==> src/rtl/alu_op_sequencer.sv <==
// Sequences single-cycle ops through an external ALU and runs
// Booth multiply / restoring divide internally over ITER steps.
// Ports: clock, clear (async low), start/op/a_in/b_in request,
//   alu_control/alu_a/alu_b to ALU, alu_result from ALU,
//   z_lo_out/z_hi_out result, busy/done/err status.
module alu_op_sequencer #(
   parameter int ITER = 32
) (
   input  logic        clock,
   input  logic        clear,
   input  logic        start,
   input  logic [3:0]  op,
   input  logic [31:0] a_in,
   input  logic [31:0] b_in,
   output logic [3:0]  alu_control,
   output logic [31:0] alu_a,
   output logic [31:0] alu_b,
   input  logic [31:0] alu_result,
   output logic [31:0] z_lo_out,
   output logic [31:0] z_hi_out,
   output logic        busy,
   output logic        done,
   output logic        err
);

   localparam int CW = $clog2(ITER + 1);
   localparam logic [3:0] OP_MUL = 4'd10;
   localparam logic [3:0] OP_DIV = 4'd11;

   typedef enum logic [2:0] {
      S_IDLE,
      S_EXEC,
      S_ITER,
      S_FIX,
      S_DONE
   } state_t;

   state_t state_q, state_d;

   logic [3:0]    ctl_d;
   logic [31:0]   a_d, b_d, lo_d, hi_d;
   logic          busy_d, done_d, err_d;

   // Shared iteration datapath:
   // MUL: acc = partial high, q = multiplier, q1 = Booth bit
   // DIV: acc = remainder, q = dividend/quotient bits
   logic [32:0]   acc_q, acc_d;
   logic [31:0]   q_q, q_d;
   logic          q1_q, q1_d;
   logic [31:0]   m_q, m_d;
   logic [CW-1:0] cnt_q, cnt_d;

   logic [31:0]   a_mag, b_mag;
   logic [32:0]   m_ext, booth_sum;
   logic [32:0]   div_sh;
   logic [33:0]   div_trial;
   logic          is_div;

   assign a_mag     = a_in[31] ? -a_in : a_in;
   assign b_mag     = b_in[31] ? -b_in : b_in;
   assign m_ext     = {m_q[31], m_q};
   assign div_sh    = {acc_q[31:0], q_q[31]};
   assign div_trial = {1'b0, div_sh} - {2'b00, m_q};
   assign is_div    = (alu_control == OP_DIV);

   always_comb begin
      booth_sum = acc_q;
      unique case ({q_q[0], q1_q})
         2'b01:   booth_sum = acc_q + m_ext;
         2'b10:   booth_sum = acc_q - m_ext;
         default: booth_sum = acc_q;
      endcase
   end

   always_comb begin
      state_d = state_q;
      ctl_d   = alu_control;
      a_d     = alu_a;
      b_d     = alu_b;
      lo_d    = z_lo_out;
      hi_d    = z_hi_out;
      busy_d  = busy;
      done_d  = done;
      err_d   = err;
      acc_d   = acc_q;
      q_d     = q_q;
      q1_d    = q1_q;
      m_d     = m_q;
      cnt_d   = cnt_q;

      unique case (state_q)
         S_IDLE, S_DONE: begin
            done_d  = 1'b0;
            state_d = S_IDLE;
            if (start) begin
               ctl_d  = op;
               a_d    = a_in;
               b_d    = b_in;
               err_d  = 1'b0;
               busy_d = 1'b1;
               cnt_d  = '0;
               acc_d  = '0;
               q1_d   = 1'b0;
               unique case (1'b1)
                  (op == OP_MUL): begin
                     q_d     = b_in;
                     m_d     = a_in;
                     state_d = S_ITER;
                  end
                  (op == OP_DIV && b_in != 32'd0): begin
                     q_d     = a_mag;
                     m_d     = b_mag;
                     state_d = S_ITER;
                  end
                  default: state_d = S_EXEC;
               endcase
            end
         end

         S_EXEC: begin
            state_d = S_DONE;
            busy_d  = 1'b0;
            done_d  = 1'b1;
            if (is_div) begin
               // only reached with a zero divisor
               lo_d  = 32'hFFFF_FFFF;
               hi_d  = alu_a;
               err_d = 1'b1;
            end else if (alu_control > OP_DIV) begin
               err_d = 1'b1;
            end else begin
               lo_d = alu_result;
               hi_d = 32'd0;
            end
         end

         S_ITER: begin
            cnt_d = cnt_q + 1'b1;
            if (cnt_q == CW'(ITER - 1)) state_d = S_FIX;
            if (is_div) begin
               if (div_trial[33]) begin
                  acc_d = div_sh;
                  q_d   = {q_q[30:0], 1'b0};
               end else begin
                  acc_d = div_trial[32:0];
                  q_d   = {q_q[30:0], 1'b1};
               end
            end else begin
               {acc_d, q_d, q1_d} = {booth_sum[32], booth_sum, q_q};
            end
         end

         S_FIX: begin
            state_d = S_DONE;
            busy_d  = 1'b0;
            done_d  = 1'b1;
            if (is_div) begin
               lo_d = (alu_a[31] ^ alu_b[31]) ? -q_q : q_q;
               hi_d = alu_a[31] ? -acc_q[31:0] : acc_q[31:0];
            end else begin
               lo_d = q_q;
               hi_d = acc_q[31:0];
            end
         end

         default: state_d = S_IDLE;
      endcase
   end

   always_ff @(posedge clock or negedge clear) begin
      if (!clear) state_q <= S_IDLE;
      else        state_q <= state_d;
   end

   always_ff @(posedge clock or negedge clear) begin
      if (!clear) begin
         alu_control <= '0;
         alu_a       <= '0;
         alu_b       <= '0;
         z_lo_out    <= '0;
         z_hi_out    <= '0;
         busy        <= 1'b0;
         done        <= 1'b0;
         err         <= 1'b0;
         acc_q       <= '0;
         q_q         <= '0;
         q1_q        <= 1'b0;
         m_q         <= '0;
         cnt_q       <= '0;
      end else begin
         alu_control <= ctl_d;
         alu_a       <= a_d;
         alu_b       <= b_d;
         z_lo_out    <= lo_d;
         z_hi_out    <= hi_d;
         busy        <= busy_d;
         done        <= done_d;
         err         <= err_d;
         acc_q       <= acc_d;
         q_q         <= q_d;
         q1_q        <= q1_d;
         m_q         <= m_d;
         cnt_q       <= cnt_d;
      end
   end

endmodule

==> config.mk <==
export PLATFORM = asap7
export DESIGN_NAME = alu_op_sequencer
export DESIGN_NICKNAME = d
export VERILOG_FILES = /design/src/rtl/alu_op_sequencer.sv
export SDC_FILE = /design/constraint.sdc
export NUM_CORES = 1
export LEC_CHECK = 0
export BUFFER_PORTS_ARGS = -buffer_cell BUFx2_ASAP7_75t_R
export CAP_MARGIN = 40
export CORE_MARGIN = 1
export CORE_UTILIZATION = 30
export CORNER = BC
export DETAILED_ROUTE_END_ITERATION = 8
export GPL_ROUTABILITY_DRIVEN = 0
export PLACE_DENSITY = 0.5
export SLEW_MARGIN = 20
export SYNTH_ARGS = -nofsm -noshare
export SYNTH_HDL_FRONTEND = slang
export SYNTH_SLANG_ARGS = --single-unit
==> constraint.sdc <==
# times in ps, capacitances in fF
create_clock -name clock -period 780 [get_ports clock]
set_clock_uncertainty 10 [all_clocks]
set_input_delay 117 -clock clock [delete_from_list [all_inputs] [get_ports clock]]
set_output_delay 117 -clock clock [all_outputs]
set_load 2 [all_outputs]
==> asap7_excerpts/config.mk <==
# From asap7/config.mk (excerpt)
# The design's config.mk overrides what is set with ?=.
export DONT_USE_CELLS          = *x1p*_ASAP7* *xp*_ASAP7*
export DONT_USE_CELLS          += SDF* ICG*
export IO_PLACER_H             ?= M4
export IO_PLACER_V             ?= M5
export PLACE_DENSITY ?= 0.60
export MIN_ROUTING_LAYER       ?= M2
export MIN_CLK_ROUTING_LAYER   ?= M4
export MAX_ROUTING_LAYER       ?= M7
==> asap7_excerpts/tech.lef <==
# From asap7/lef/asap7_tech_1x_201209.lef (excerpt)
LAYER M2
  TYPE ROUTING ;
  DIRECTION HORIZONTAL ;
  WIDTH 0.018 ;
  PITCH 0.045 0.036 ;
END M2
LAYER M3
  TYPE ROUTING ;
  DIRECTION VERTICAL ;
  PITCH 0.036 ;
  WIDTH 0.018 ;
END M3
LAYER M4
  TYPE ROUTING ;
  DIRECTION HORIZONTAL ;
  PITCH 0.048 ;
  WIDTH 0.024 ;
END M4
LAYER M5
  TYPE ROUTING ;
  DIRECTION VERTICAL ;
  PITCH 0.048 ;
  WIDTH 0.024 ;
END M5
LAYER M6
  TYPE ROUTING ;
  DIRECTION HORIZONTAL ;
  PITCH 0.064 ;
  WIDTH 0.032 ;
END M6
LAYER M7
  TYPE ROUTING ;
  DIRECTION VERTICAL ;
  PITCH 0.064 ;
  WIDTH 0.032 ;
  TYPE ROUTING ;
  DIRECTION VERTICAL ;
END M7
# From asap7/lef/asap7sc7p5t_28_R_1x_220121a.lef (excerpt)
SITE asap7sc7p5t
  CLASS CORE ;
  SIZE 0.054 BY 0.270 ;
END asap7sc7p5t
==> asap7_excerpts/setRC.tcl <==
# From asap7/setRC.tcl (excerpt)
# Resistance in kohm and capacitance in fF, per um of wire. Final timing uses extracted values instead.
set_layer_rc -layer M2 -resistance 4.62311E-02 -capacitance 1.84542E-01
set_layer_rc -layer M3 -resistance 3.63251E-02 -capacitance 1.53955E-01
set_layer_rc -layer M4 -resistance 2.03083E-02 -capacitance 1.89434E-01
set_layer_rc -layer M5 -resistance 1.93005E-02 -capacitance 1.71593E-01
set_layer_rc -layer M6 -resistance 1.18619E-02 -capacitance 1.76146E-01
set_layer_rc -layer M7 -resistance 1.25311E-02 -capacitance 1.47030E-01
set_wire_rc -signal -resistance 3.23151E-02 -capacitance 1.73323E-01
set_wire_rc -clock -resistance 5.13971E-02 -capacitance 1.44549E-01
==> asap7_excerpts/cells.lib <==
/* An excerpt, not the whole library; the values are those that the flow read. It holds, for a
   selection of cell families, the type with the most total area after synthesis (run 1). It also
   covers part of the worst setup path after layout (run 1). Some of that path's arcs have their
   delay table, in full. Of an arc's conditions, only those that set its delay on the path are kept.
   The other tables are samples, cut to their first index points. All files have the units and
   conditions of the first. Everything else is left out. */
/* asap7/lib/NLDM/asap7sc7p5t_AO_RVT_FF_nldm_211120.lib.gz */
library (asap7sc7p5t_AO_RVT_FF_nldm_211120) {
  delay_model : table_lookup;
  capacitive_load_unit (1,ff);
  leakage_power_unit : "1pW";
  time_unit : "1ps";
  voltage_unit : "1V";
  nom_temperature : 0;
  nom_voltage : 0.77;
  operating_conditions (PVT_0P77V_0C) {
    process : 1;
    temperature : 0;
    voltage : 0.77;
  }
  lu_table_template (delay_template_7x7_x1) {
    variable_1 : input_net_transition;
    variable_2 : total_output_net_capacitance;
  }
  cell (AO21x1_ASAP7_75t_R) {
    area : 0.08748;
    leakage_power () {
      value : 82.0151;
    }
    pin (Y) {
      direction : output;
      function : "(A1 * A2) + (B)";
    }
    pin (A1) {
      direction : input;
      capacitance : 0.620008;
      rise_capacitance : 0.620008;
      fall_capacitance : 0.611597;
    }
    pin (A2) {
      direction : input;
      capacitance : 0.634173;
      rise_capacitance : 0.634173;
      fall_capacitance : 0.634001;
    }
    pin (B) {
      direction : input;
      capacitance : 0.634463;
      rise_capacitance : 0.626818;
      fall_capacitance : 0.634463;
    }
  }
  cell (AO221x1_ASAP7_75t_R) {
    area : 0.1458;
    pin (Y) {
      direction : output;
      function : "(A1 * A2) + (B1 * B2) + (C)";
      timing () {
        related_pin : "B1";
        timing_sense : positive_unate;
        timing_type : combinational;
        when : "(A1 * !A2 * B2 * !C)";
        cell_rise (delay_template_7x7_x1) {
          index_1 ("5, 10, 20, 40, 80, 160, 320");
          index_2 ("0.72, 1.44, 2.88, 5.76, 11.52, 23.04, 46.08");
          values ( \
            "16.9394, 19.5447, 24.0049, 31.9737, 47.2413, 77.4579, 137.771", \
            "18.2913, 20.8882, 25.3343, 33.3167, 48.5885, 78.8107, 139.13", \
            "21.0983, 23.6875, 28.1323, 36.1227, 51.4039, 81.6317, 141.958", \
            "25.1362, 27.7753, 32.3348, 40.4466, 55.7583, 85.9857, 146.376", \
            "30.5283, 33.296, 37.9078, 46.0551, 61.5036, 91.8701, 152.227", \
            "37.722, 40.7389, 45.5452, 53.7971, 69.2089, 99.6078, 160.198", \
            "46.935, 50.4479, 55.7358, 64.2984, 79.8425, 110.167, 170.642" \
          );
        }
      }
    }
    pin (A1) {
      direction : input;
      capacitance : 0.524398;
      rise_capacitance : 0.51688;
      fall_capacitance : 0.524398;
    }
    pin (A2) {
      direction : input;
      capacitance : 0.490212;
      rise_capacitance : 0.487368;
      fall_capacitance : 0.490212;
    }
    pin (B1) {
      direction : input;
      capacitance : 0.570435;
      rise_capacitance : 0.570421;
      fall_capacitance : 0.570435;
    }
    pin (B2) {
      direction : input;
      capacitance : 0.537586;
      rise_capacitance : 0.537586;
      fall_capacitance : 0.532511;
    }
    pin (C) {
      direction : input;
      capacitance : 0.534412;
      rise_capacitance : 0.526688;
      fall_capacitance : 0.534412;
    }
  }
}
/* asap7/lib/NLDM/asap7sc7p5t_INVBUF_RVT_FF_nldm_220122.lib.gz */
library (asap7sc7p5t_INVBUF_RVT_FF_nldm_211120) {
  lu_table_template (delay_template_7x7_x1) {
    variable_1 : input_net_transition;
    variable_2 : total_output_net_capacitance;
  }
  cell (INVx1_ASAP7_75t_R) {
    area : 0.04374;
    pin (Y) {
      direction : output;
      function : "!A";
      timing () {
        related_pin : "A";
        timing_sense : negative_unate;
        timing_type : combinational;
        cell_rise (delay_template_7x7_x1) {
          index_1 ("5, 10, 20, 40, 80, 160, 320");
          index_2 ("0.72, 1.44, 2.88, 5.76, 11.52, 23.04, 46.08");
          values ( \
            "5.14806, 7.10554, 10.9386, 18.4988, 33.611, 63.8098, 124.057", \
            "6.61307, 8.77241, 12.5882, 20.1878, 35.2695, 65.3812, 125.717", \
            "8.68634, 11.5546, 16.0743, 23.6779, 38.7117, 68.7532, 129.057", \
            "11.5826, 15.3862, 21.4407, 30.6086, 45.8807, 76.0423, 136.01", \
            "15.5679, 20.7902, 28.861, 41.2033, 59.6935, 89.9615, 149.886", \
            "21.3729, 28.3053, 39.0587, 55.8996, 80.5968, 117.616, 178.899", \
            "30.1036, 39.2435, 53.6985, 75.924, 109.691, 159.007, 233.942" \
          );
        }
      }
    }
    pin (A) {
      direction : input;
      capacitance : 0.683716;
      rise_capacitance : 0.683678;
      fall_capacitance : 0.683716;
    }
  }
}
/* asap7/lib/NLDM/asap7sc7p5t_OA_RVT_FF_nldm_211120.lib.gz */
library (asap7sc7p5t_OA_RVT_FF_nldm_211120) {
  cell (OA211x2_ASAP7_75t_R) {
    area : 0.11664;
    leakage_power () {
      value : 109.87;
    }
    pin (Y) {
      direction : output;
      function : "(A1 * B * C) + (A2 * B * C)";
    }
    pin (A1) {
      direction : input;
      capacitance : 0.541166;
      rise_capacitance : 0.536639;
      fall_capacitance : 0.541166;
    }
    pin (A2) {
      direction : input;
      capacitance : 0.570419;
      rise_capacitance : 0.570067;
      fall_capacitance : 0.570419;
    }
    pin (B) {
      direction : input;
      capacitance : 0.437017;
      rise_capacitance : 0.437017;
      fall_capacitance : 0.430291;
    }
    pin (C) {
      direction : input;
      capacitance : 0.447261;
      rise_capacitance : 0.447261;
      fall_capacitance : 0.439142;
    }
  }
}
/* asap7/lib/NLDM/asap7sc7p5t_SIMPLE_RVT_FF_nldm_211120.lib.gz */
library (asap7sc7p5t_SIMPLE_RVT_FF_nldm_250407) {
  lu_table_template (delay_template_7x7) {
    variable_1 : input_net_transition;
    variable_2 : total_output_net_capacitance;
  }
  power_lut_template (power_template_7x7) {
    variable_1 : input_transition_time;
    variable_2 : total_output_net_capacitance;
  }
  cell (AND2x2_ASAP7_75t_R) {
    area : 0.08748;
    cell_leakage_power : 91.3895;
    leakage_power () {
      value : 91.3895;
    }
    pin (Y) {
      direction : output;
      function : "(A * B)";
    }
    pin (A) {
      direction : input;
      capacitance : 0.565527;
      rise_capacitance : 0.565527;
      fall_capacitance : 0.554236;
    }
    pin (B) {
      direction : input;
      capacitance : 0.577011;
      rise_capacitance : 0.576139;
      fall_capacitance : 0.577011;
    }
  }
  cell (FAx1_ASAP7_75t_R) {
    area : 0.20412;
    pin (CON) {
      direction : output;
      function : "(!A * !B) + (!A * !CI) + (!B * !CI)";
      timing () {
        related_pin : "B";
        timing_sense : negative_unate;
        timing_type : combinational;
        when : "(!A * CI)";
        cell_rise (delay_template_7x7) {
          index_1 ("5, 10, 20, 40, 80, 160, 320");
          index_2 ("0.72, 1.44, 2.88, 5.76, 11.52, 23.04, 46.08");
          values ( \
            "14.9759, 18.8182, 26.2972, 41.0202, 70.279, 128.663, 245.347", \
            "16.3148, 20.2073, 27.7432, 42.5337, 71.8352, 130.242, 246.927", \
            "19.2649, 23.1567, 30.7468, 45.6211, 74.9843, 133.427, 250.156", \
            "24.4961, 29.095, 36.9912, 51.918, 81.3386, 139.82, 256.619", \
            "31.6941, 37.6216, 47.7828, 64.6741, 94.174, 152.795, 269.568", \
            "41.9526, 49.5705, 62.6041, 84.5851, 119.745, 178.89, 295.66", \
            "57.4258, 66.7997, 83.5005, 111.883, 157.553, 229.452, 348.176" \
          );
        }
      }
    }
    pin (SN) {
      direction : output;
      function : "(A * B * !CI) + (A * !B * CI) + (!A * B * CI) + (!A * !B * !CI)";
    }
    pin (A) {
      direction : input;
      capacitance : 2.04328;
      rise_capacitance : 2.04328;
      fall_capacitance : 2.0414;
    }
    pin (B) {
      direction : input;
      capacitance : 2.24198;
      rise_capacitance : 2.23871;
      fall_capacitance : 2.24198;
    }
    pin (CI) {
      direction : input;
      capacitance : 1.65129;
      rise_capacitance : 1.64904;
      fall_capacitance : 1.65129;
    }
  }
  cell (XNOR2x2_ASAP7_75t_R) {
    area : 0.16038;
    cell_leakage_power : 154.365;
    leakage_power () {
      value : 154.365;
    }
    pin (Y) {
      direction : output;
      function : "(A * B) + (!A * !B)";
      internal_power () {
        related_pin : "B";
        rise_power (power_template_7x7) {
          index_1 ("5, 10");
          index_2 ("1.44, 2.88, 5.76");
          values ( \
            "1.28126, 1.30148, 1.31864", \
            "1.26902, 1.28803, 1.30624" \
          );
        }
      }
    }
    pin (A) {
      direction : input;
      capacitance : 1.08224;
      rise_capacitance : 1.07583;
      fall_capacitance : 1.08224;
    }
    pin (B) {
      direction : input;
      capacitance : 1.01434;
      rise_capacitance : 1.01434;
      fall_capacitance : 0.918217;
    }
  }
}
/* asap7/lib/NLDM/asap7sc7p5t_SEQ_RVT_FF_nldm_220123.lib */
library (asap7sc7p5t_SEQ_RVT_FF_nldm_220123) {
  power_lut_template (passive_power_template_7x1) {
    variable_1 : input_transition_time;
  }
  cell (DFFASRHQNx1_ASAP7_75t_R) {
    area : 0.37908;
    leakage_power () {
      value : 190.671;
    }
    pin (QN) {
      direction : output;
      function : "IQN";
    }
    pin (CLK) {
      direction : input;
      capacitance : 0.503152;
      rise_capacitance : 0.503152;
      fall_capacitance : 0.502958;
      internal_power () {
        when : "(!D * !RESETN * !SETN * !QN)";
        rise_power (passive_power_template_7x1) {
          index_1 ("5, 10, 20");
          values ( \
            "0.3345, 0.32966, 0.324972" \
          );
        }
      }
    }
    pin (D) {
      direction : input;
      capacitance : 0.623429;
      rise_capacitance : 0.623429;
      fall_capacitance : 0.620511;
    }
    pin (RESETN) {
      direction : input;
      capacitance : 0.802909;
      rise_capacitance : 0.802909;
      fall_capacitance : 0.800303;
    }
    pin (SETN) {
      direction : input;
      capacitance : 1.16446;
      rise_capacitance : 1.16211;
      fall_capacitance : 1.16446;
    }
    ff (IQN,IQNN) {
      clear : "!SETN";
      clocked_on : "CLK";
      next_state : "!D";
      preset : "!RESETN";
    }
  }
}
* Yosys cells after proc, flatten, opt, wreduce, memory -nomap -nowiden
Index checks and enable logic that the tools add are counted.
** Storage, ports and cells
- Input port bits :: 103
- Memory bits (read-only) :: 0
- Memories kept :: 0
- Bits in writable memories :: 0
- Register bits :: 242
- Word-level logic and storage cells :: 97
- Latch bits :: 0
- Output and inout port bits :: 135
** Cells by class
- Div/mod/pow operators :: 0
- Multiplexer cells :: 38
- $mul :: 0
- Shift-type cells :: 0
- Order comparisons :: 1
- Bitwise operators :: 1
- Add/subtract/negate cells :: 8
- Reduce and logical (&&, ||, !) cells :: 19
- Eq/ne operators :: 16
** Operators with widths (count)
- $mux 32 :: 12
- $pmux 32 s2 :: 5
- $pmux 33 s2 :: 2
- $neg 32->32 :: 4
- $mux 33 :: 3
- $sub 33x32->34 :: 1
- $add 33x33->33 :: 1
- $sub 33x33->33 :: 1
- $reduce_bool 32->1 :: 1
- $eq 4x4->1 const B :: 3
- $pmux 6 s2 :: 1
- $reduce_and 3->1 :: 4
- $reduce_bool 2->1 :: 5
- $ne 3x3->1 const B :: 3
- $pmux 3 s3 :: 1
- $pmux 1 s2 :: 4
- $reduce_and 2->1 :: 4
- $add 6x1->6 const B :: 1
- $eq 3x2->1 const B :: 2
- $eq 6x5->1 const B :: 1
- $mux 1 :: 6
- $mux 6 :: 1
- $ne 2x2->1 const B :: 3
- $reduce_or 2->1 :: 3
- other kinds (10) :: 11

* Depth between registers and ports, before layout
Gate-level depths: netlist (run 1).
- Depth in word-level cells :: 6
- Mapped depth :: 19
- Mapped depth without buffers :: 16

* Least setup slack after synthesis (run 1)
No wires, ideal clock.
- Kind :: input-to-reg
- Start point :: input port b_in[4]
- End point :: register q_q[18]
- Path buffers :: 1
- Stages on the path :: 13
- Data required time :: 755.4 ps
- Path slack :: 281.2 ps
- Arrival :: 474.2 ps
- Path through :: OR5x1 > OR5x1 > OR5x1 > OR4x1 > OR3x1 > OR2x2 > OR4x1 > OA21x2 > AND2x2 > BUFx2 > OA211x2 > AO221x1 > INVx2
** Between the ends
- Word-level cells in the longest chain between the ends :: 5
- Elaborated cells between the ends (all ways) :: 7
** RTL lines
- start, declared :: RTL line 14 : input logic [31:0] b_in,
- $reduce_bool 32->1 * :: RTL line 110 : (op == OP_DIV && b_in != 32'd0): begin
- $logic_and 1x1->1 * :: RTL line 110
- $pmux 32 s2 :: RTL line 104 : unique case (1'b1)
- $mux 32 :: RTL line 95 : if (start) begin
- $pmux 32 s2 :: RTL line 91 : unique case (state_q)
- end signal, assigned :: RTL line 200 : q_q <= q_d;
- end, declared :: RTL line 48 : logic [31:0] q_q, q_d;
Mark *: on every way between the ends. The rest lies on a longest branch, timed or not. The select of a mux whose other input is x is not followed.
A chain may end at the register's enable or synchronous reset.

* Final worst setup path (run 1)
- Start point :: register q_q[0]
- End point :: register acc_q[24]
** Between the ends
- Word-level cells in the longest chain between the ends :: 4
- Elaborated cells between the ends (all ways) :: 5
** RTL lines
- $eq 2x2->1 / $eq 2x1->1 (equally long branches) :: RTL line 68 : unique case ({q_q[0], q1_q})
- $pmux 33 s2 * :: RTL line 68
- $mux 33 * :: RTL line 140 : if (is_div) begin
- $pmux 33 s2 * :: RTL line 91
- end signal, assigned :: RTL line 185 : acc_q <= '0;
- end signal, assigned :: RTL line 199 : acc_q <= acc_d;
- end, declared :: RTL line 47 : logic [32:0] acc_q, acc_d;
Mark *: on every way between the ends. The rest lies on a longest branch, timed or not.

* The excerpt's cells in the synthesized netlist (run 1)
** Instances and area
- DFFASRHQNx1 :: count 242, total area 91.737 sq um
- XNOR2x2 :: count 238, total area 38.170 sq um
- AO21x1 :: count 298, total area 26.069 sq um
- OA211x2 :: count 142, total area 16.563 sq um
- AND2x2 :: count 177, total area 15.484 sq um
- INVx1 :: count 242, total area 10.585 sq um
- AO221x1 :: count 39, total area 5.686 sq um
- FAx1 :: count 3, total area 0.612 sq um
- other types (39) :: count 1193, total area 122.691 sq um
- total :: count 2574, total area 327.598 sq um

* Worst setup path after layout (run 1), arc by arc
Loads are pin plus wire capacitance. Wire resistance can move a delay away from a plain table lookup.
** Launch
- Kind :: reg-to-reg
- Launch clock arrival :: 65.6 ps
** Arc by arc
- DFFASRHQNx1 :: pins CLK -> QN, edges rise -> fall, wire delay to the input 0.0 ps, slew at the input 12.5 ps, fanout 17, load 18.60 fF, cell delay 88.1 ps
- INVx1 :: pins A -> Y, edges fall -> rise, wire delay to the input 7.1 ps, slew at the input 110.8 ps, fanout 1, load 0.78 fF, cell delay 18.3 ps
- BUFx3 :: pins A -> Y, edges rise -> rise, wire delay to the input 0.1 ps, slew at the input 22.6 ps, fanout 36, load 35.60 fF, cell delay 40.3 ps
- AO21x1 :: pins A2 -> Y, edges rise -> rise, wire delay to the input 12.8 ps, slew at the input 89.8 ps, fanout 1, load 1.10 fF, cell delay 24.1 ps
- XNOR2x2 :: pins B -> Y, edges rise -> fall, wire delay to the input 0.1 ps, slew at the input 11.4 ps, fanout 1, load 2.30 fF, cell delay 27.5 ps
- FAx1 :: pins B -> CON, edges fall -> rise, wire delay to the input 0.1 ps, slew at the input 11.4 ps, fanout 1, load 0.76 fF, cell delay 16.9 ps
- INVx1 :: pins A -> Y, edges rise -> fall, wire delay to the input 0.0 ps, slew at the input 32.8 ps, fanout 2, load 3.83 fF, cell delay 19.5 ps
- FAx1 :: pins B -> CON, edges fall -> rise, wire delay to the input 0.5 ps, slew at the input 26.8 ps, fanout 3, load 3.24 fF, cell delay 34.7 ps
- AO31x2 :: pins A1 -> Y, edges rise -> rise, wire delay to the input 0.2 ps, slew at the input 55.5 ps, fanout 2, load 1.54 fF, cell delay 24.8 ps
- AO221x1 :: pins B1 -> Y, edges rise -> rise, wire delay to the input 0.2 ps, slew at the input 12.4 ps, fanout 1, load 0.98 fF, cell delay 19.8 ps
- AO32x1 :: pins A2 -> Y, edges rise -> rise, wire delay to the input 0.2 ps, slew at the input 12.6 ps, fanout 3, load 3.38 fF, cell delay 26.5 ps
- OA211x2 :: pins A2 -> Y, edges rise -> rise, wire delay to the input 0.7 ps, slew at the input 26.9 ps, fanout 3, load 3.99 fF, cell delay 28.5 ps
- OA21x2 :: pins A1 -> Y, edges rise -> rise, wire delay to the input 1.4 ps, slew at the input 19.4 ps, fanout 3, load 4.12 fF, cell delay 23.7 ps
- OA31x2 :: pins A3 -> Y, edges rise -> rise, wire delay to the input 1.5 ps, slew at the input 18.2 ps, fanout 3, load 4.35 fF, cell delay 26.3 ps
- OA31x2 :: pins A3 -> Y, edges rise -> rise, wire delay to the input 1.5 ps, slew at the input 19.9 ps, fanout 1, load 1.14 fF, cell delay 21.8 ps
- XOR2x2 :: pins B -> Y, edges rise -> rise, wire delay to the input 0.1 ps, slew at the input 8.7 ps, fanout 2, load 1.86 fF, cell delay 25.7 ps
- AND4x1 :: pins D -> Y, edges rise -> rise, wire delay to the input 0.1 ps, slew at the input 10.3 ps, fanout 1, load 0.95 fF, cell delay 23.1 ps
- AO211x2 :: pins B -> Y, edges rise -> rise, wire delay to the input 0.1 ps, slew at the input 13.1 ps, fanout 1, load 0.65 fF, cell delay 18.3 ps
** End of the path
- Arrival :: 600.3 ps
- Data required time :: 821.2 ps
- Path slack :: 220.8 ps

==> key figures, run 1 <==
STA
  – Max-Slew Margin vs Limit: 26.38%
  – Unrepaired setup endpoints after global routing: no
  – Worst Max-Slew Pin Slew: 235.6 ps
  – Final setup fails: 0
  – Setup TNS: 0 ps
  – Fin. Hold Viols: 0
  – Fin crit share: 71.69%
  – Max Slew Vio Count: 0
  – Final min period: 559.2 ps
  – Max Freq: 1788 MHz
  – Hold_ws: 28.25 ps

Clock tree
  – Clock sink total: 242
  – Clock latency on the worst-skew pair: 68 ps
  – Total number of H-tree levels: 1
  – CTS root buffer: BUFx8
  – Post-CTS resize count: 0
  – Post-CTS Setup Inserts: 0
  – TritonCTS clock tree: done
  – CTS Hold Buffers Added: 0
  – Reg clk slew, reported paths: 14 ps
  – Clock buffer depth: 3
  – Num CTS Buffers: 17

Finish
  – Area occupied by registers: 91.74 um2
  – Ant diodes: 0
  – Layout Nets: 3006
  – Fillers: 5429
  – Multi-input logic area: 210.4 um2
  – Syn-to-layout area delta: 9.880%
  – Share of layout cells above drive strength 1: 39.28%
  – Finished Cell Area: 360.0 um2

Routing
  – Drt drc: 0
  – 1st-iter DRT viols: 676
  – Post-route ant nets: 0
  – Routed WL: 10440 um
  – DR pass1 iterations: 5
  – Drt wl/cell: 3.247 um
  – DR vias: 26.67k
  – Vias per cell: 8.292

Place
  – IO buf count: 237
  – Post-DP HPWL: 7686 um
  – Placed instance area: 352.4 um2

Logic synthesis
  – Syn Inst Count: 2574
  – Synth cell types: 47
  – Sequential area share after synthesis: 28.00%
  – Seq cells post-synth: 242
  – Syn avg cell area: 0.1273 um2
  – Yosys warning total: 1
  – Synth Cell Area: 327.6 um2

Power and ir drop
  – Static Leak: 219.6 nW
  – Combinational power share: 47.3%
  – Power Total: 1.825 mW
  – Power density cells: 5070 nW/um2
  – Internal power: 1.114 mW
  – VDD IR-drop max: 1.740 mV
  – Power share of the clock group: 21.8%
  – Sw Ratio: 38.96%
  – Flop pwr share: 30.9%
  – Switch Pwr: 0.7109 mW

Floorplanning
  – Die extent in x: 35.05 um
  – Initial Util: 30.14%
  – I/O pins: 238
  – CORE AREA: 1087 um2
  – Full die area: 1228 um2
  – Chip height: 35.05 um
  – Row count: 122

GRT
  – M4 Resource Use GR: 2.041%
  – Largest net degree at the start of global routing: 89
  – First-pass GRT wire length: 14750 um
  – Busiest grt layer: M2
  – Grt M2 use: 25.03%
  – Vias in the first global route: 22.36k
  – GRT Overall Usage: 9.834%
  – Grt total ovfl: 0
  – M3 track demand over resource: 19.42%

Flow run
  – Max-cap violations: 0

Status
  – Outcome: finished clean

Worst setup path
  – Maximum fanout along the worst path: 36
  – Crit Path Category: reg -> reg
  – R2R Path Start: q_q[0]
  – Reg2Reg Depth: 17
  – Crit path capture type: register
  – Worst reg2reg setup slack: 221 ps
  – End of the worst register-to-register path: acc_q[24]
  – Data arrival time of the critical path: 600 ps
  – CP Launch Type: register
  – CP required: 821 ps

Min path
  – Worst Hold Endpoint: z_hi_out[31]
  – Hold path startpoint: z_hi_out[31]
  – Hold WC Path Type: reg -> reg
  – Hold path cells: 1
area by class of cell:
type / instances / area share (%)
clock buffers: 22 / 1.539
clock inverters: 7 / 0.3726
inverters: 249 / 3.054
multi-input cells: 1885 / 58.44
flip-flops and latches: 242 / 25.49
well taps: 306 / 2.479
tie cells: 242 / 2.941
repair buffers: 263 / 5.687
per-layer routing:
layer / up-vias / wire length, um / part of all wire (%)
M2: 15640 / 4425 / 42
M6: 0 / 0 / 0
M4: 178 / 881 / 8.4
M1: 9330 / - / -
M5: 0 / 208 / 2.0
M7: - / 0 / 0
M3: 1514 / 4927 / 47
stage by stage:
step	setup WS (ps)	utilization, %	instances
2_1_floorplan	281.2	-	2815
3_3_place_gp	183.2	32.36	3180
3_5_place_dp	178.8	32.43	3185
4_1_cts	230.5	33.06	3214
5_1_grt	208.4	33.12	3216
6_report	220.8	33.12	3216
power by group through the flow:
stage / clock network [mW] / logic, mW / registers (mW)
after floorplan: 0 / 0.719 / 0.526
after global placement: 0 / 0.858 / 0.571
after detailed placement: 0 / 0.860 / 0.571
after CTS: 0.404 / 0.862 / 0.564
after global routing: 0.416 / 0.898 / 0.569
final: 0.398 / 0.863 / 0.564
placed cells by master, fill, tap and decap left out, types with 11 or more instances in the layout:
| master | n |
|---|---|
| DFFASRHQNx1 | 242 |
| AOI211x1 | 13 |
| NOR2x1 | 97 |
| XOR2x2 | 43 |
| AND4x1 | 37 |
| AND2x2 | 177 |
| BUFx3 | 17 |
| XNOR2x2 | 238 |
| OA211x2 | 142 |
| INVx1 | 242 |
| AO21x1 | 298 |
| AO22x1 | 19 |
| AO32x1 | 30 |
| OAI21x1 | 41 |
| BUFx2 | 240 |
| NAND3x1 | 11 |
| OR4x1 | 20 |
| TIEHIx1 | 242 |
| MAJx2 | 25 |
| AOI21x1 | 76 |
| AO221x1 | 39 |
| OR3x1 | 103 |
| OR2x2 | 41 |
| NAND2x1 | 154 |
| BUFx16f | 16 |
| AND3x1 | 57 |
| AND5x1 | 14 |
| OA21x2 | 127 |
sequential cells by signal, summed over array words and instances (netlist names), 4 cells and up:
| signal | count |
|---|---|
| cnt_q | 6 |
| q_q | 32 |
| alu_b | 32 |
| m_q | 32 |
| alu_a | 32 |
| alu_control | 4 |
| z_hi_out | 32 |
| z_lo_out | 32 |
| acc_q | 33 |
logic make-up (layout without fill, tap and decap cells):
| logic type | after synthesis | in the layout | share of synthesized area [%] |
|---|---|---|---|
| compound gates | 844 | 844 | 28.77 |
| xor+xnor | 281 | 281 | 13.76 |
| fa+ha+maj | 28 | 28 | 1.188 |
| buf+inv | 446 | 541 | 7.815 |
| flops | 242 | 242 | 28.00 |
| other cells | 1 | 242 | 0.01335 |
| simple gates | 732 | 732 | 20.45 |
worst max-delay path: stages, from the launching register on:
cell,delay [ps]
DFFASRHQNx1,88
INVx1,18
BUFx3,40
AO21x1,24
XNOR2x2,28
FAx1,17
INVx1,19
FAx1,35
AO31x2,25
AO221x1,20
AO32x1,26
OA211x2,29
OA21x2,24
OA31x2,26
OA31x2,22
XOR2x2,26
AND4x1,23
AO211x2,18
worst max path at each step:
stage,from,end,slack [ps],cells past startpoint
finish,q_q[0],acc_q[24],221,17
global route,q_q[0],acc_q[24],208,17
CTS,q_q[0],acc_q[24],231,17
detailed placement,b_in[3],q_q[7],179,14
global placement,b_in[3],q_q[8],183,14
floorplan,b_in[4],q_q[18],281,13
Yosys cell counts (all sizes together):
master,count,share of area (%)
AND2,178,4.8
AND3,59,1.6
AND4,37,1.2
AND5,14,0.50
AO21,298,8.0
AO211,7,0.50
AO22,19,0.76
AO221,39,1.7
AO222,4,0.21
AO31,8,0.57
AO32,30,1.1
AOI21,76,2.7
AOI211,13,0.69
AOI22,6,0.27
AOI221,4,0.25
BUF,197,4.5
DFFASRHQN,242,28
FA,3,0.19
INV,249,3.4
MAJ,25,1.0
NAND2,155,4.2
NAND3,12,0.63
NOR2,97,2.6
NOR3,4,0.20
OA21,127,4.0
OA211,142,5.1
OA22,7,0.31
OA221,5,0.36
OA222,5,0.27
OA31,3,0.20
OA33,5,0.22
OAI21,41,1.5
OAI22,5,0.22
OR2,41,1.1
OR3,104,2.8
OR4,21,0.65
OR5,10,0.36
TIEHI,1,0.013
XNOR2,238,12
XOR2,43,2.1
No activity file was read; power rests on OpenSTA's default activity.
==> run 2, diff against run 1 <==
- clock period: 780 -> 520 ps (I/O delays scaled with it)
==> run 2 against run 1 <==
  * Final area rose by 1.2%
  * Utilization rose by 0.41 points
  * Hold slack got worse by 22 ps
  * Sequential power rose by 46%
  * Critical path depth fell by 2
  * Fmax rose by 20%
  * Clock power rose by 51%
  * Cell count rose by 1.4%
  * Total power rose by 51%
  * Count of clock-buffer cells in the layout fell by 1
  * Routed wire length rose by 1.2%
==> key figures, run 2 (synthesis results as in run 1) <==
Status
  – Outcome: finished clean

STA
  – Max-Slew Margin vs Limit: 27.88% (+1.5 points)
  – Setup TNS: 0 ps (unchanged)
  – Unrepaired setup endpoints after global routing: no
  – Final min period: 465.5 ps (-93.62 ps)
  – Max Slew Vio Count: 0 (unchanged)
  – Setup WS post-layout: 54.46 ps (-166.4 ps)
  – Fin. Hold Viols: 0 (unchanged)
  – Final setup fails: 0 (unchanged)
  – Max Freq: 2148 MHz (+20%)
  – Fin crit share: 89.53% (+18 points)
  – Worst Max-Slew Pin Slew: 230.8 ps (-4.791 ps)

Worst setup path
  – Data arrival time of the critical path: 511 ps (-89 ps)
  – Maximum fanout along the worst path: 30 (-17%)
  – CP required: 566 ps (-256 ps)
  – CP Launch Type: register
  – Crit path capture type: register
  – Crit Path Category: reg -> reg

Routing
  – Post-route ant nets: 0 (unchanged)
  – M4 wire len: 906 um (+2.8%)
  – Drt wl/cell: 3.240 um (-0.21%)
  – Routed wl M3: 5025 um (+2.0%)
  – Routed WL: 10570 um (+1.2%)
  – DR pass1 iterations: 5 (unchanged)
  – Drt drc: 0 (unchanged)
  – Vias per cell: 8.275 (-0.20%)
  – 1st-iter DRT viols: 694 (+2.7%)
  – DR vias: 26.99k (+1.2%)
  – WL M2: 4421 um (about the same)

Clock tree
  – Reg clk slew, reported paths: 15 ps (about the same)
  – Total number of H-tree levels: 1 (unchanged)
  – CTS Hold Buffers Added: 0 (unchanged)
  – Post-CTS Setup Inserts: 0 (unchanged)
  – Num CTS Buffers: 17 (unchanged)
  – CTS root buffer: BUFx8
  – Clock sink total: 242 (unchanged)
  – Post-CTS resize count: 0 (unchanged)
  – TritonCTS clock tree: done
  – Clock buffer depth: 3 (unchanged)
  – Clock latency on the worst-skew pair: 69 ps (about the same)

GRT
  – Largest net degree at the start of global routing: 74 (-17%)
  – GRT Overall Usage: 9.930% (+0.096 points)
  – Grt M2 use: 24.99% (-0.041 points)
  – Busiest grt layer: M2
  – First-pass GRT wire length: 14880 um (+0.89%)
  – Vias in the first global route: 22.79k (+1.9%)
  – M3 track demand over resource: 19.79% (+0.37 points)
  – Grt total ovfl: 0 (unchanged)
  – M4 Resource Use GR: 2.081% (+0.040 points)

Floorplanning
  – Chip height: 35.05 um (unchanged)
  – I/O pins: 238 (unchanged)
  – CORE AREA: 1087 um2 (unchanged)
  – Die extent in x: 35.05 um (unchanged)
  – Row count: 122 (unchanged)
  – Full die area: 1228 um2 (unchanged)
  – Initial Util: 30.14% (unchanged)

Finish
  – Max FFs per register: 33 (unchanged)
  – Final Core Density: 33.53% (+0.41 points)
  – Non-filler cells, final: 3261 (+1.4%)
  – Largest Register: acc_q
  – Layout Nets: 3052 (+1.5%)
  – Syn-to-layout area delta: 11.25%
  – Commonest non-fill, non-tap cells in the layout: AO21x1 (298), INVx1 (242), DFFASRHQNx1 (242), TIEHIx1 (242)
  – Share of layout cells above drive strength 1: 40.20% (+0.92 points)
  – Most common library cell in the layout ignoring fill and taps: AO21x1
  – Ant diodes: 0 (unchanged)

Flow run
  – Max-cap violations: 0 (unchanged)

Place
  – Post-DP HPWL: 7862 um (+2.3%)
  – Place WS: 4.147 ps (-174.7 ps)
  – IO buf count: 237 (unchanged)
  – Placed cells: 3231 (+1.4%)

Min path
  – Hold WC Path Type: in -> async

Power and ir drop
  – Static Leak: 226.2 nW (+3.0%)
  – VDD IR-drop max: 2.725 mV (+57%)
  – Power Total: 2.753 mW (+51%)
  – Power density cells: 7554 nW/um2 (+49%)
-- run 2: cell count changes in the layout (fill, tap and decap cells not counted) --
cell,delta
BUFx2,-2
INVx3,-1
BUFx3,+43
INVx5,+2
CKINVDCx5p33,-1
BUFx8,+2
CKINVDCx8,+1
CKINVDCx6p67,-1
BUFx16f,+3
BUFx12,-1
-- run 2: path summary, 6_finish.rpt --
path,start,endpoint,slack [ps],depth (start not counted)
max reg2reg,m_q[0],acc_q[12],54,15
min reg2reg,z_hi_out[31],z_hi_out[31],29,1
min in group clock,op[1],alu_control[1],13,2
min,clear,z_hi_out[22],6,1
max in group asynchronous,clear,alu_a[7],367,2
max,m_q[0],acc_q[12],54,15
-- run 2: critical path, stage by stage, from the launching register on --
cell	delay, ps
DFFASRHQNx1	64
INVx1	32
AND2x2	23
FAx1	20
MAJx2	28
OA211x2	27
OA21x2	22
AO21x1	23
AO21x1	30
AOI21x1	29
NAND2x1	16
BUFx6f	23
AND2x2	28
XNOR2x2	20
AO32x1	19
AO21x1	14
-- run 2: cell type report --
type | instances | area [um2]
Tap cell | 306 | 8.923
Tie cell | 242 | 10.59
Timing Repair Buffer | 309 | 25.19
Sequential cell | 242 | 91.74
Clock buffer | 21 | 5.511
Clock inverter | 7 | 1.123
Inverter | 249 | 10.99
Multi-Input combinational cell | 1885 | 210.4
Fill cell | 5480 | 722.4
-- run 2: metrics by stage --
step	cell area, um2	hold WS, ps
2_1_floorplan	338.1	26.87
3_3_place_gp	356.2	28.73
3_5_place_dp	357.2	28.81
4_1_cts	363.8	6.354
5_1_grt	364.4	2.219
6_report	364.4	6.147
-- run 2: metal layers --
layer  up-vias  share of wire, %
M2       15740                42
M6           0                 0
M4         179               8.6
M7           -                 0
M3        1640                48
M5           0               2.0
M1        9422                 -
-- run 2: power breakdown --
group,switching [mW],internal (mW)
Clock,0.296,0.305
Combinational,0.656,0.673
Sequential,0.123,0.700
==> run 3, diff against run 2 <==
- CORE_UTILIZATION: 30 -> 50
- CTS_CLUSTER_DIAMETER: unset -> 50
- PLACE_DENSITY: 0.5 -> 0.73
- clock period: 520 -> 460 ps (I/O delays scaled with it)
==> run 3 against run 2 <==
  * Fmax up 5.3%
  * Clock power rose by 12%
  * Critical path depth shrank 2
  * Via count grew 0.43%
  * Worst setup slack worse by 37 ps
  * Global-route usage up 3.9 points
  * Count of clock-buffer cells in the layout is the same
  * Sequential power grew 12%
  * Die area fell by 38%
  * Total power rose by 13%
  * Largest power group unchanged
  * Highest routed layer is now M6
==> key figures, run 3 (synthesis results as in run 1) <==
Place
  – IO buf count: 237 (unchanged)
  – Post-DP HPWL: 6903 um (-12%)
  – Place WS: -11.43 ps (-15.58 ps)
  – Placed instance area: 358.6 um2 (+0.40%)

Routing
  – Vias per cell: 8.383 (+1.3%)
  – DR vias: 27.10k (+0.43%)
  – Drt wl/cell: 2.818 um (-13%)
  – 1st-iter DRT viols: 787 (+13%)
  – DR pass1 iterations: 6 (+1)
  – Routed WL: 9111 um (-14%)
  – Post-route ant nets: 0 (unchanged)
  – Drt drc: 0 (unchanged)

Worst setup path
  – Setup crit end: acc_q[24]
  – Crit-path slowest cell: DFFASRHQNx1
  – Crit-path cells: BUFx6f, AND2x2, BUFx3, OA21x2, OR4x1, OR3x1, OR3x1, OA21x2, OA31x2, OA31x2, XOR2x2, AND4x1, AO211x2
  – Crit path capture type: register
  – Crit path largest cell delay: 51 ps (-12 ps)
  – CP Launch Type: register
  – Worst reg2reg setup slack: 18 ps (-37 ps)
  – Data arrival time of the critical path: 485 ps (-26 ps)
  – Maximum fanout along the worst path: 37 (+23%)
  – CP required: 503 ps (-63 ps)
  – R2R Path Start: q1_q
  – Worst path bufs/invs: 2 (unchanged)
  – Critical path depth in cells: 13 (-2)
  – CP top delay family: simple AND/OR/NAND/NOR gates
  – Reg2Reg Depth: 13 (-2)
  – End of the worst register-to-register path: acc_q[24]
  – Crit Path Category: reg -> reg
  – Crit path launch: q1_q

STA
  – Final setup fails: 0 (unchanged)
  – Max-Slew Margin vs Limit: 30.30% (+2.4 points)
  – Max Slew Vio Count: 0 (unchanged)
  – Max Freq: 2262 MHz (+5.3%)
  – Hold_ws: 4.212 ps (-1.935 ps)
  – Fin crit share: 96.12% (+6.6 points)
  – Unrepaired setup endpoints after global routing: no
  – Fin. Hold Viols: 0 (unchanged)
  – Final min period: 442.2 ps (-23.38 ps)
  – Worst Max-Slew Pin Slew: 223.0 ps (-7.746 ps)
  – Setup WS post-layout: 17.84 ps (-36.62 ps)

Finish
  – Layout Nets: 3093 (+1.3%)
  – Commonest non-fill, non-tap cells in the layout: AO21x1 (298), DFFASRHQNx1 (242), TIEHIx1 (242)
  – Largest Register: acc_q
  – Fillers: 3423 (-38%)
  – Ant diodes: 0 (unchanged)
  – Share of layout cells above drive strength 1: 41.07% (+0.87 points)
  – Syn-to-layout area delta: 11.78%
  – Max FFs per register: 33 (unchanged)
  – Most common library cell in the layout ignoring fill and taps: AO21x1
  – Finished Cell Area: 366.2 um2 (+0.48%)

Clock tree
  – Num CTS Buffers: 16 (-1)
  – Clock latency on the worst-skew pair: 69 ps (about the same)
  – Clock sink total: 242 (unchanged)
  – Clock buffer depth: 3 (unchanged)
  – TritonCTS clock tree: done
  – Reg clk slew, reported paths: 20 ps (+6 ps)
  – Total number of H-tree levels: 1 (unchanged)
  – Post-CTS Setup Inserts: 0 (unchanged)
  – CTS root buffer: BUFx8

Power and ir drop
  – Static Leak: 230.8 nW (+2.0%)
  – VDD IR-drop max: 3.548 mV (+30%)
  – Power density cells: 8476 nW/um2 (+12%)

GRT
  – Vias in the first global route: 23.45k (+2.9%)
  – GRT Overall Usage: 13.78% (+3.9 points)
  – Grt total ovfl: 0 (unchanged)
  – Largest net degree at the start of global routing: 92 (+24%)
  – First-pass GRT wire length: 13390 um (-10%)

Floorplanning
  – CORE AREA: 648.3 um2 (-40%)
  – Die extent in x: 27.60 um (-21%)
  – Row count: 94 (-23%)
  – Chip height: 27.60 um (-21%)
  – Full die area: 761.5 um2 (-38%)
  – Initial Util: 50.54% (+20 points)
  – I/O pins: 238 (unchanged)

Status
  – Outcome: finished clean

Flow run
  – Max-cap violations: 0 (unchanged)

Min path
  – Hold WC Path Type: in -> async
[run 3: stage by stage]
| stage | util, % | total power [mW] | setup TNS, ps | std cells |
|---|---|---|---|---|
| finish | 56.49 | 3.104 | 0 | 3233 |
| global placement | 55.27 | 2.406 | -40.20 | 3201 |
| global route | 56.49 | 3.184 | 0 | 3233 |
| floorplan | - | 2.112 | 0 | 2815 |
| CTS | 56.41 | 3.092 | 0 | 3231 |
| detailed placement | 55.32 | 2.422 | -260.4 | 3202 |
[run 3: metal layers]
metal / up-vias / track usage [%] / wire (um)
M1: 9504 / - / -
M2: 14940 / 33.29 / 3077
M3: 2403 / 27.82 / 4386
M4: 250 / 3.519 / 1362
M5: 5 / 2.684 / 280
M6: 0 / 0 / 5
M7: - / 0 / 0
[run 3: where the power goes]
part	internal [mW]	total [mW]	switching (mW)	leakage, nW
Sequential	0.790	0.919	0.129	27.7
Combinational	0.771	1.51	0.738	197
Clock	0.348	0.676	0.328	6.17
Total	1.91	3.10	1.19	231
[run 3: repair_timing]
action / CTS / global route
hold buffers: 1 / 0
endpoints found under the hold margin: 5 / 0
resized for setup: 0 / 0
[run 3: cell type report]
type / instances / area (um2) / share of cell area (%)
clock buffers: 21 / 5.511 / 1.505
multi-input cells: 1885 / 210.4 / 57.45
flip-flops and latches: 242 / 91.74 / 25.05
clock inverters: 7 / 1.473 / 0.4021
inverters: 249 / 11.01 / 3.006
repair buffers: 351 / 28.62 / 7.816
well taps: 236 / 6.882 / 1.879
tie cells: 242 / 10.59 / 2.891
[run 3: how the worst min path moves through the flow]
stage                  from              to  slack, ps  cells past startpoint
6_report              clear        alu_b[9]          4                      2
3_5_place_dp   z_hi_out[31]    z_hi_out[31]         30                      1
4_1_cts               op[1]  alu_control[1]          2                      2
5_1_grt               clear        alu_b[9]          3                      2
2_1_floorplan  z_hi_out[31]    z_hi_out[31]         27                      1
3_3_place_gp   z_hi_out[31]    z_hi_out[31]         28                      1
